`src/rtl/mem_access_ctrl.sv`:
```
// Load/store access controller between a pipeline MEM stage and a word-wide memory port.
// Handles byte/half/word lane steering, sign/zero extension, alignment checks and a bounded wait for mem_ready.
module mem_access_ctrl #(
    parameter int unsigned TIMEOUT = 15
) (
    input  logic        clk,
    input  logic        rstn,
    input  logic        req_valid,
    input  logic        req_we,
    input  logic [31:0] req_addr,
    input  logic [31:0] req_wdata,
    input  logic [2:0]  req_option,
    output logic        stall,
    output logic        done,
    output logic        error,
    output logic [31:0] rdata_out,
    output logic        mem_en,
    output logic [3:0]  mem_we,
    output logic [31:0] mem_addr,
    output logic [31:0] mem_wdata,
    input  logic [31:0] mem_rdata,
    input  logic        mem_ready
);

    typedef enum logic [1:0] {IDLE, ACCESS, RESP} state_t;

    localparam logic [7:0] LAST_WAIT = 8'(TIMEOUT - 1);

    state_t      state;
    logic [7:0]  wait_cnt;
    logic [2:0]  lat_option;
    logic [1:0]  lat_off;
    logic        lat_we;

    logic        illegal;
    logic        misaligned;
    logic [3:0]  strobe;
    logic [31:0] lane_wdata;

    // Width code decode uses option[1:0]; the unsigned variants share lane rules with their signed twins.
    always_comb begin
        // NOTE: every always_comb output gets a default first so no path leaves it unassigned (no latch).
        illegal    = (req_option == 3'b011) || (req_option[2:1] == 2'b11);
        misaligned = 1'b0;
        strobe     = 4'b1111;
        lane_wdata = req_wdata;
        case (req_option[1:0])
            2'b00: begin
                strobe     = 4'b0001 << req_addr[1:0];
                lane_wdata = {4{req_wdata[7:0]}};
            end
            2'b01: begin
                misaligned = req_addr[0];
                strobe     = req_addr[1] ? 4'b1100 : 4'b0011;
                lane_wdata = {2{req_wdata[15:0]}};
            end
            2'b10: misaligned = (req_addr[1:0] != 2'b00);
            default: ;
        endcase
    end

    function automatic logic [31:0] load_ext(input logic [2:0]  opt,
                                             input logic [1:0]  off,
                                             input logic [31:0] word);
        logic [7:0]  b;
        logic [15:0] h;
        b = word[{off, 3'b000} +: 8];
        h = off[1] ? word[31:16] : word[15:0];
        case (opt)
            3'b000:  return {{24{b[7]}}, b};
            3'b100:  return {24'b0, b};
            3'b001:  return {{16{h[15]}}, h};
            3'b101:  return {16'b0, h};
            default: return word;
        endcase
    endfunction

    assign stall = req_valid && (state != RESP);

    always_ff @(posedge clk) begin
        if (!rstn) begin
            state      <= IDLE;
            wait_cnt   <= '0;
            lat_option <= '0;
            lat_off    <= '0;
            lat_we     <= 1'b0;
            done       <= 1'b0;
            error      <= 1'b0;
            rdata_out  <= '0;
            mem_en     <= 1'b0;
            mem_we     <= '0;
            mem_addr   <= '0;
            mem_wdata  <= '0;
        end else begin
            // NOTE: non-blocking assignments only, so every register sees pre-edge values of the others.
            done  <= 1'b0;
            error <= 1'b0;
            case (state)
                IDLE: begin
                    if (req_valid) begin
                        if (illegal || misaligned) begin
                            state     <= RESP;
                            done      <= 1'b1;
                            error     <= 1'b1;
                            rdata_out <= '0;
                        end else begin
                            state      <= ACCESS;
                            wait_cnt   <= '0;
                            lat_option <= req_option;
                            lat_off    <= req_addr[1:0];
                            lat_we     <= req_we;
                            mem_en     <= 1'b1;
                            mem_addr   <= {req_addr[31:2], 2'b00};
                            mem_we     <= req_we ? strobe : 4'b0000;
                            mem_wdata  <= req_we ? lane_wdata : 32'h0;
                        end
                    end
                end
                ACCESS: begin
                    // Completion is tested first so a ready on the final wait cycle still succeeds.
                    if (mem_ready) begin
                        state     <= RESP;
                        done      <= 1'b1;
                        mem_en    <= 1'b0;
                        mem_we    <= '0;
                        rdata_out <= lat_we ? 32'h0 : load_ext(lat_option, lat_off, mem_rdata);
                    end else if (wait_cnt == LAST_WAIT) begin
                        state     <= RESP;
                        done      <= 1'b1;
                        error     <= 1'b1;
                        mem_en    <= 1'b0;
                        mem_we    <= '0;
                        rdata_out <= '0;
                    end else begin
                        wait_cnt <= wait_cnt + 8'd1;
                    end
                end
                RESP:    state <= IDLE;
                default: state <= IDLE;
            endcase
        end
    end

endmodule
```
`config.mk`:
```
export PLATFORM = asap7
export DESIGN_NAME = mem_access_ctrl
export DESIGN_NICKNAME = d
export VERILOG_FILES = /design/src/rtl/mem_access_ctrl.sv
export SDC_FILE = /design/constraint.sdc
export NUM_CORES = 1
export LEC_CHECK = 0
export ABC_CLOCK_PERIOD_IN_PS = 290
export BUFFER_PORTS_ARGS = -buffer_cell BUFx2_ASAP7_75t_R
export CAP_MARGIN = 20
export CORE_MARGIN = 1
export CORE_UTILIZATION = 34
export CORNER = BC
export DETAILED_ROUTE_END_ITERATION = 8
export MAX_ROUTING_LAYER = M5
export PLACE_DENSITY_LB_ADDON = 0.12
export SYNTH_ARGS = -nofsm -noshare
export SYNTH_HDL_FRONTEND = slang
export SYNTH_SLANG_ARGS = --single-unit
```
`constraint.sdc`:
```
# times in ps, capacitances in fF
create_clock -name clk -period 290 [get_ports clk]
set_clock_uncertainty 20 [all_clocks]
set_input_delay 29 -clock clk [delete_from_list [all_inputs] [get_ports clk]]
set_output_delay 29 -clock clk [all_outputs]
set_load 3 [all_outputs]
```
**Word-level counts from Yosys, hierarchy flattened**

Index checks and enable logic that the tools add are counted.

- Equality and inequality tests: 16
- Add/sub/neg operators: 1
- Reductions and logical operators: 13
- Mux-type cells: 41
- Bitwise gates (word level): 1
- Shift-type cells: 2

Operators with widths:

| kind | number |
|---|---|
| two-way mux 32 bit | 6 |
| case mux 32 bit (2 select lines) | 2 |
| case mux 32 bit (4 select lines) | 1 |
| two-way mux 8 bit | 4 |
| variable part select 32 x 6 -> 8 bit | 1 |
| two-way mux 4 bit | 6 |
| two-way mux 16 bit | 1 |
| case mux 4 bit (2 select lines) | 2 |
| case mux 8 bit (2 select lines) | 1 |
| inequality test 2 bit, second input constant | 6 |
| two-way mux 1 bit | 9 |
| adder 8 x 1 -> 8 bit, second input constant | 1 |
| == test 8 x 4 -> 1 bit, second input constant | 1 |
| two-way mux 2 bit | 4 |
| case mux 1 bit (2 select lines) | 4 |
| AND reduction 4 bit | 2 |
| == test 3 bit, second input constant | 2 |
| AND reduction 5 bit | 1 |
| == test 2 x 1 -> 1 bit, second input constant | 2 |
| == test 2 bit, second input constant | 2 |
| logical NOT 2 bit | 2 |
| case mux 2 bit (2 select lines) | 1 |
| nonzero test 2 bit | 2 |
| left shift 1 x 2 -> 4 bit, first input constant | 1 |
| other kinds (9) | 10 |

- Output and inout bits: 104
- Input port bits: 104
- Bits in registers: 117
- Word-level logic and storage cells: 86

**Depth between registers and ports, before layout**

Gate-level depths: netlist (run 1).

- Depth in word-level cells: 6
- Mapped depth: 8
- Gate-level depth less buffers: 5

**Worst setup path before layout (run 1)**

Ideal clock, no wire load.

- Path type: register to register
- Start point: register lat_off[1]
- End point: register rdata_out[28]
- Data arrival time: 183.2 ps
- Path buffers: 3
- Slack: 71.5 ps
- Clock period less this slack: 218.5 ps
- Stages on the path, launching flop included: 9
- Library setup time: 15.3 ps
- Data required time: 254.7 ps
- Cell sequence: DFFHQNx1 -> BUFx2 -> NAND2x1 -> OA211x2 -> OR4x1 -> BUFx6f -> BUFx12f -> OAI21x1 -> AO32x2

- Longest elaborated chain between the ends: 5
- Elaborated cells between the ends (all ways): 6
- Classes of those cells: shift (1); mux (5)

Ends and longest elaborated chain:

| what | RTL line | RTL |
|---|---|---|
| start, declared | 32 | `logic [1:0] lat_off;` |
| start signal, assigned | 110 | `lat_off <= req_addr[1:0];` |
| variable part select 32 x 6 -> 8 bit or two-way mux 16 bit (tied branches) | 67, 68 |  |
| case mux 32 bit (4 select lines) * | 69 | `case (opt)` |
| two-way mux 32 bit * | 126 | `rdata_out <= lat_we ? 32'h0 : load_ext(lat_option, lat_off, mem_rdata);` |
| two-way mux 32 bit * | 121 | `if (mem_ready) begin` |
| case mux 32 bit (2 select lines) * | 98 | `case (state)` |
| end signal, assigned | 126 |  |
| end, declared | 16 | `output logic [31:0] rdata_out,` |

Every way passes the cells marked *; elsewhere a longest branch is shown, timed or not.
A chain may end at the register's enable or synchronous reset.

**Worst setup path after layout (run 1)**

- Start point: register wait_cnt[2]
- End point: register rdata_out[8]

- Longest elaborated chain between the ends: 3

Ends and longest elaborated chain:

| what | RTL line | RTL |
|---|---|---|
| start, declared | 30 | `logic [7:0] wait_cnt;` |
| start signal, assigned | 135 | `wait_cnt <= wait_cnt + 8'd1;` |
| == test 8 x 4 -> 1 bit | 127 | `end else if (wait_cnt == LAST_WAIT) begin` |
| inequality test 3 bit (no line) | - |  |
| AND reduction 4 bit (no line) | - |  |

No other way between the ends.

==> flow_summary.json, run 1 <==
{
  "status": "finished clean",
  "grt.total_usage_pct": 12.0,
  "cts_buffers": 17,
  "port_buffers": 205,
  "cts_max_level": 4,
  "critical_path_class": "reg -> reg",
  "finalPower_mw": 2.02,
  "instances_no_fill": 1225,
  "dpl.hpwl_um": 1670,
  "design_area_um2": 123,
  "boundaryPins": 208,
  "cp_max_fo": 7,
  "yosysUniqueCellTypes": 38,
  "arrival_ps": 281,
  "wl_per_cell_um": 1.97,
  "crit_path_start_kind": "register",
  "initial_core_util_pct": 34.5,
  "rsz0062_at_grt": "no",
  "synth_cells": 665,
  "grt_pass1_wl_um": 3620,
  "diodes": 0,
  "yosysSeqAreaShare_pct": 41.3,
  "dpl_cell_area_um2": 97.8,
  "grt-ovfl-total": 0,
  "mostFrequentLayoutCell": "BUFx2",
  "area_delta_synth_final_pct": 48.9,
  "r2r-end": "rdata_out[8]",
  "die_h_um": 17.6,
  "ys_ff_latch": 117,
  "tightest_slew_ps": 131,
  "coreArea_um2": 239,
  "synth-warning-count": 1,
  "cts_tree": "built",
  "cts_sinks": 117,
  "drcViolationCount": 0,
  "dr.pass1.iters": 4,
  "finalNetCount": 1202,
  "fillers": 1283,
  "drt_wl_total_um": 2410,
  "vias": 7915,
  "synth_compound_area_share_pct": 31.5,
  "peakVddDrop_uv": 5850,
  "first_global_vias": 7457,
  "hp-start": "mem_rdata[30]",
  "min_to": "rdata_out[30]",
  "p_per_area_nw_per_um2": 16500,
  "ff2ff_setup_slack_ps": 45,
  "clk_pin_slew_ps": 12,
  "synthSimpleGateAreaFrac_pct": 14.7,
  "routed_via_density": 6.46,
  "die_x_um": 17.6,
  "fp-row-count": 57,
  "most-common-layout-cells": "BUFx2 (452), INVx1 (133), DFFHQNx1 (117)",
  "setup_viol": 0,
  "synthesis.area_um2": 82.6,
  "cts_setup_buffers": 0,
  "fmax_mhz": 4080,
  "ant_nets": 0,
  "drv_slew": 0,
  "drt_iter0_markers": 176,
  "hold_viol_final": 0,
  "placed_cells": 947,
  "drive_gt1_share_pct": 60.7,
  "clock_latency_ps": 62,
  "dieArea_um2": 309,
  "hold_class": "in -> reg",
  "required_ps": 325,
  "p_leak_nw": 81.1,
  "tns_ps": 0,
  "synth_adder_area_share_pct": 0,
  "timing.rr.start": "wait_cnt[2]",
  "post_cts_resized": 0,
  "endpoint_kind": "register",
  "min_period_ps": 245,
  "hold_depth": 6,
  "rr_worst_depth": 6,
  "synth-xor-area-share_pct": 0.194,
  "grt_max_degree": 89,
  "max-clock-path-buffers": 2,
  "synth_area_per_cell_um2": 0.124,
  "fin_util_pct": 51.4,
  "holdBufCountCts": 198,
  "synth_comb_area_leader": "compound AO/OA/AOI/OAI gates",
  "fin_crit_sh_pct": 84.5,
  "max_slew_margin_pct": 59.1,
  "gp_congestion": 0.643,
  "ctsRootBufferMaster": "BUFx4",
  "maxCapViolCount": 0
}
report_power, final:
part | total (mW) | internal, mW | switching (mW)
combinational | 0.389 | 0.203 | 0.186
sequential | 0.663 | 0.650 | 0.0131
clock | 0.972 | 0.688 | 0.284
cell usage after synthesis:
library cell | n | area [µm²]
OAI22x1 | 7 | 1.02
AO222x2 | 7 | 1.22
BUFx3 | 2 | 0.175
AND2x2 | 50 | 4.37
AOI211x1 | 1 | 0.175
OA31x2 | 1 | 0.219
BUFx4 | 2 | 0.204
AO21x1 | 54 | 4.72
AO32x1 | 38 | 4.43
AO21x2 | 1 | 0.102
OA211x2 | 46 | 5.37
OR2x2 | 31 | 2.71
AND2x4 | 1 | 0.146
BUFx2 | 37 | 2.70
OR5x1 | 1 | 0.117
INVx2 | 1 | 0.0583
AO221x1 | 1 | 0.146
NOR2x1 | 3 | 0.262
BUFx12f | 1 | 0.262
AOI21x1 | 4 | 0.467
NAND3x1 | 2 | 0.321
OA21x2 | 21 | 2.14
AO32x2 | 20 | 2.62
OR4x1 | 3 | 0.306
XNOR2x2 | 1 | 0.160
OAI21x1 | 28 | 3.27
INVx1 | 133 | 5.82
TIELOx1 | 1 | 0.0437
AND3x1 | 11 | 0.962
AND4x1 | 2 | 0.204
NAND2x1 | 24 | 2.10
AOI22x1 | 1 | 0.146
OR4x2 | 1 | 0.117
OR3x1 | 3 | 0.262
DFFHQNx1 | 117 | 34.1
AND5x1 | 2 | 0.233
BUFx6f | 5 | 0.729
BUFx8 | 1 | 0.175
sequential cells by signal, summed over array words and instances (netlist names):
register / cells
mem_wdata: 32
rdata_out: 32
mem_addr: 30
wait_cnt: 8
mem_we: 4
lat_option: 3
lat_off: 2
state: 2
done: 1
error: 1
lat_we: 1
mem_en: 1
metal layers:
layer | part of all wire (%) | up-vias | wire, µm | GRT usage, %
M3 | 47 | 522 | 1130 | 17.7
M5 | 4.9 | 0 | 117 | 3.15
M6 | 0 | 0 | 0 | -
M2 | 39 | 4116 | 950 | 21.3
M1 | - | 3149 | - | -
M4 | 8.6 | 128 | 208 | 2.95
M7 | 0 | - | 0 | -
worst max-delay path: stages, from the launching register on:
cell and delay (ps):
DFFHQNx1 45, OR2x2 20, OR5x1 49, AO21x2 28, NAND3x1 39, OAI22x1 17, BUFx2 18
logic make-up (layout without fill, tap and decap cells):
group / Yosys count / in the layout
other: 1 / 2
XOR/XNOR: 1 / 1
buffers and inverters: 182 / 627
flip-flops: 117 / 117
AO/OA/AOI/OAI: 230 / 230
AND/OR/NAND/NOR: 134 / 134
stage by stage:
stage	hold WS [ps]	setup WS (ps)
2_1_floorplan	11.6	71.5
3_3_place_gp	15.4	57.5
3_5_place_dp	15.5	54.3
4_1_cts	-16.9	47.6
5_1_grt	0.00498	38.0
6_report	2.09	44.9
worst max-delay path by stage:
stage                       start             to  slack (ps)  cells after the start
global placement       lat_off[1]  rdata_out[21]          57                      6
global route          wait_cnt[2]   rdata_out[8]          38                      6
floorplan              lat_off[1]  rdata_out[28]          71                      8
finish                wait_cnt[2]   rdata_out[8]          45                      6
detailed placement  req_option[0]   mem_wdata[3]          54                      6
CTS                   wait_cnt[2]  rdata_out[11]          48                      6
final cells by class:
| type | instances | area [µm²] | share of cell area [%] |
|---|---|---|---|
| Clock buffer | 29 | 6.91 | 5.62 |
| Clock inverter | 3 | 0.277 | 0.225 |
| Inverter | 134 | 5.88 | 4.78 |
| Multi-Input combinational cell | 365 | 38.3 | 31.2 |
| Sequential cell | 117 | 34.1 | 27.7 |
| Tap cell | 114 | 3.32 | 2.70 |
| Tie cell | 2 | 0.0875 | 0.0711 |
| Timing Repair Buffer | 461 | 34.0 | 27.7 |
Power figures use the tool's default switching activity.
==> run 2: changes to the inputs <==
Settings changed: ABC_AREA set to 1, ABC_CLOCK_PERIOD_IN_PS 290 to 200.
Clock period 290 ps to 200 ps, I/O delays scaled along.
==> run 2 against run 1 <==
Effect of this change: sequential power increased by 45%; die area increased by 12%; worst hold slack got worse by 1.1 ps; worst setup slack got worse by 45 ps; flip-flop and latch count unchanged; critical path type unchanged.
==> flow_summary.json, run 2 <==
{
  "coreArea_um2": 272,
  "arrival_ps": 236,
  "cts_tree": "built",
  "finalNetCount": 1534,
  "hold_class": "in -> reg",
  "top_regs": "mem_wdata x32, rdata_out x32, mem_addr x30",
  "drt_iter0_markers": 98,
  "port_buffers": 205,
  "yosysUniqueCellTypes": 26,
  "fin_crit_sh_pct": 99.9,
  "dp_slack_ps": 3.46,
  "clk_pin_slew_ps": 13,
  "cts_buffers": 17,
  "drv_slew": 0,
  "dpl.hpwl_um": 1780,
  "maxCapViolCount": 0,
  "area_delta_synth_final_pct": 60.9,
  "route.m4.wl_um": 249,
  "yosysTopAreaCellShare_pct": 36.5,
  "cp_max_fo": 38,
  "wl_per_cell_um": 1.76,
  "max-clock-path-buffers": 2,
  "ctsRootBufferMaster": "BUFx4",
  "gp_congestion": 0.600,
  "synthArstFlopShare_pct": 0,
  "vias": 9200,
  "routed_via_density": 5.88,
  "hold_viol_final": 0,
  "synth_compound_area_share_pct": 37.1,
  "synthesis.area_um2": 93.5,
  "setup_viol": 0,
  "yosysSeqAreaShare_pct": 36.5,
  "diodes": 0,
  "first_global_vias": 8296,
  "die_x_um": 18.6,
  "wl_m2_um": 1080,
  "dr.pass1.iters": 4,
  "synthSimpleGateAreaFrac_pct": 13.9,
  "ys_ff_latch": 117,
  "cts_max_level": 4,
  "ant_nets": 0,
  "min_period_ps": 200,
  "p_leak_nw": 94.4,
  "fmax_mhz": 5010,
  "grt.total_usage_pct": 11.4,
  "synth_common_cells": "INVx1 (161), DFFHQNx1 (117), OA21x2 (84), OAI21x1 (77), AOI21x1 (68)",
  "drive_gt1_share_pct": 59.4,
  "synth-warning-count": 1,
  "placed_cells": 1109,
  "cts_sinks": 117,
  "yosys.area.top_type": "DFFHQNx1",
  "grt-ovfl-total": 0,
  "most-common-layout-cells": "BUFx2 (622), INVx1 (158), DFFHQNx1 (116)",
  "crit_path_start_kind": "register",
  "worst_slack_ps": 0.246,
  "rsz0062_at_grt": "yes",
  "drt_wl_total_um": 2760,
  "clock_latency_ps": 62,
  "p_per_area_nw_per_um2": 18700,
  "synth_cells": 777,
  "finalPower_mw": 2.82,
  "ys.flop_type": "DFFHQNx1",
  "wl_m3_um": 1320,
  "synth_comb_area_leader": "compound AO/OA/AOI/OAI gates",
  "synth-xor-area-share_pct": 0,
  "dieArea_um2": 345,
  "yosysMostFrequentCell": "INVx1",
  "synth_adder_area_share_pct": 0,
  "drcViolationCount": 0,
  "synth_area_per_cell_um2": 0.120,
  "status": "finished clean",
  "max_slew_margin_pct": 76.4,
  "instances_no_fill": 1565,
  "required_ps": 236,
  "tightest_slew_ps": 75.7,
  "critical_path_class": "reg -> reg",
  "mostFrequentLayoutCell": "BUFx2",
  "fin_util_pct": 55.3,
  "tns_ps": 0,
  "grt_max_degree": 39,
  "endpoint_kind": "register",
  "fp-row-count": 61,
  "synth_area_leaders": "DFFHQNx1 (36%), OAI21x1 (9.6%), OA21x2 (9.2%)",
  "boundaryPins": 208,
  "die_h_um": 18.6,
  "grt_pass1_wl_um": 3900,
  "peakVddDrop_uv": 6810,
  "initial_core_util_pct": 34.4
}
## run 2: power by group
part / total (mW) / switching, mW / internal [mW]
Combinational: 0.763 / 0.383 / 0.380
Clock: 1.09 / 0.450 / 0.640
Sequential: 0.963 / 0.0192 / 0.944
## run 2: kinds of logic (layout without fill, tap and decap cells)
group | after synthesis | count (layout)
flops | 117 | 117
compound gates | 305 | 305
simple gates | 140 | 140
other cells | 1 | 2
buf+inv | 214 | 879
## run 2: repair_timing
action / CTS / global route
setup endpoints to repair: 1 / 75
gates resized for setup: 3 / 7
hold buffers: 230 / 187
setup buffers: 1 / 6
gates cloned: 0 / 1
pin swaps: 1 / 12
hold endpoints to repair: 114 / 112
## run 2: metal layers
metal,up-vias,part of all wire [%],global-route usage (%)
M7,-,0,-
M6,0,0,-
M5,0,3.9,2.60
M4,110,9.0,4.01
M3,488,48,16.7
M2,4808,39,19.7
M1,3794,-,-
## run 2: worst max-delay path, cell delays in order, from the launching register on
cell and delay, ps:
DFFHQNx1 39, AND2x2 19, NAND2x1 10, AOI21x1 20
INVx2 14, BUFx6f 21, OA21x2 30
## run 2: through the flow
stage / instance area, µm² / hold slack (ps)
after floorplan: 93.8 / 1.67
after global routing: 151 / 0.777
after CTS: 136 / -33.5
after global placement: 113 / 15.8
after detailed placement: 113 / 15.6
final: 151 / 0.994
## run 2: path summary, 6_finish.rpt
check,startpoint,end,slack (ps),cells past startpoint
min reg2reg,mem_wdata[14],mem_wdata[14],16,1
max,state[1],mem_addr[22],0.2,6
min,mem_rdata[10],rdata_out[10],1,8
max reg2reg,state[1],mem_addr[22],0.2,6
## run 2: final cells by class
class                   instances  area [µm²]
fillers                      1432         122
clock buffers                  22        4.34
multi-input cells             445        47.8
flip-flops and latches        117        34.1
repair buffers                681        51.7
inverters                     166        7.45
clock inverters                10        1.43
tie cells                       2      0.0875
well taps                     122        3.56
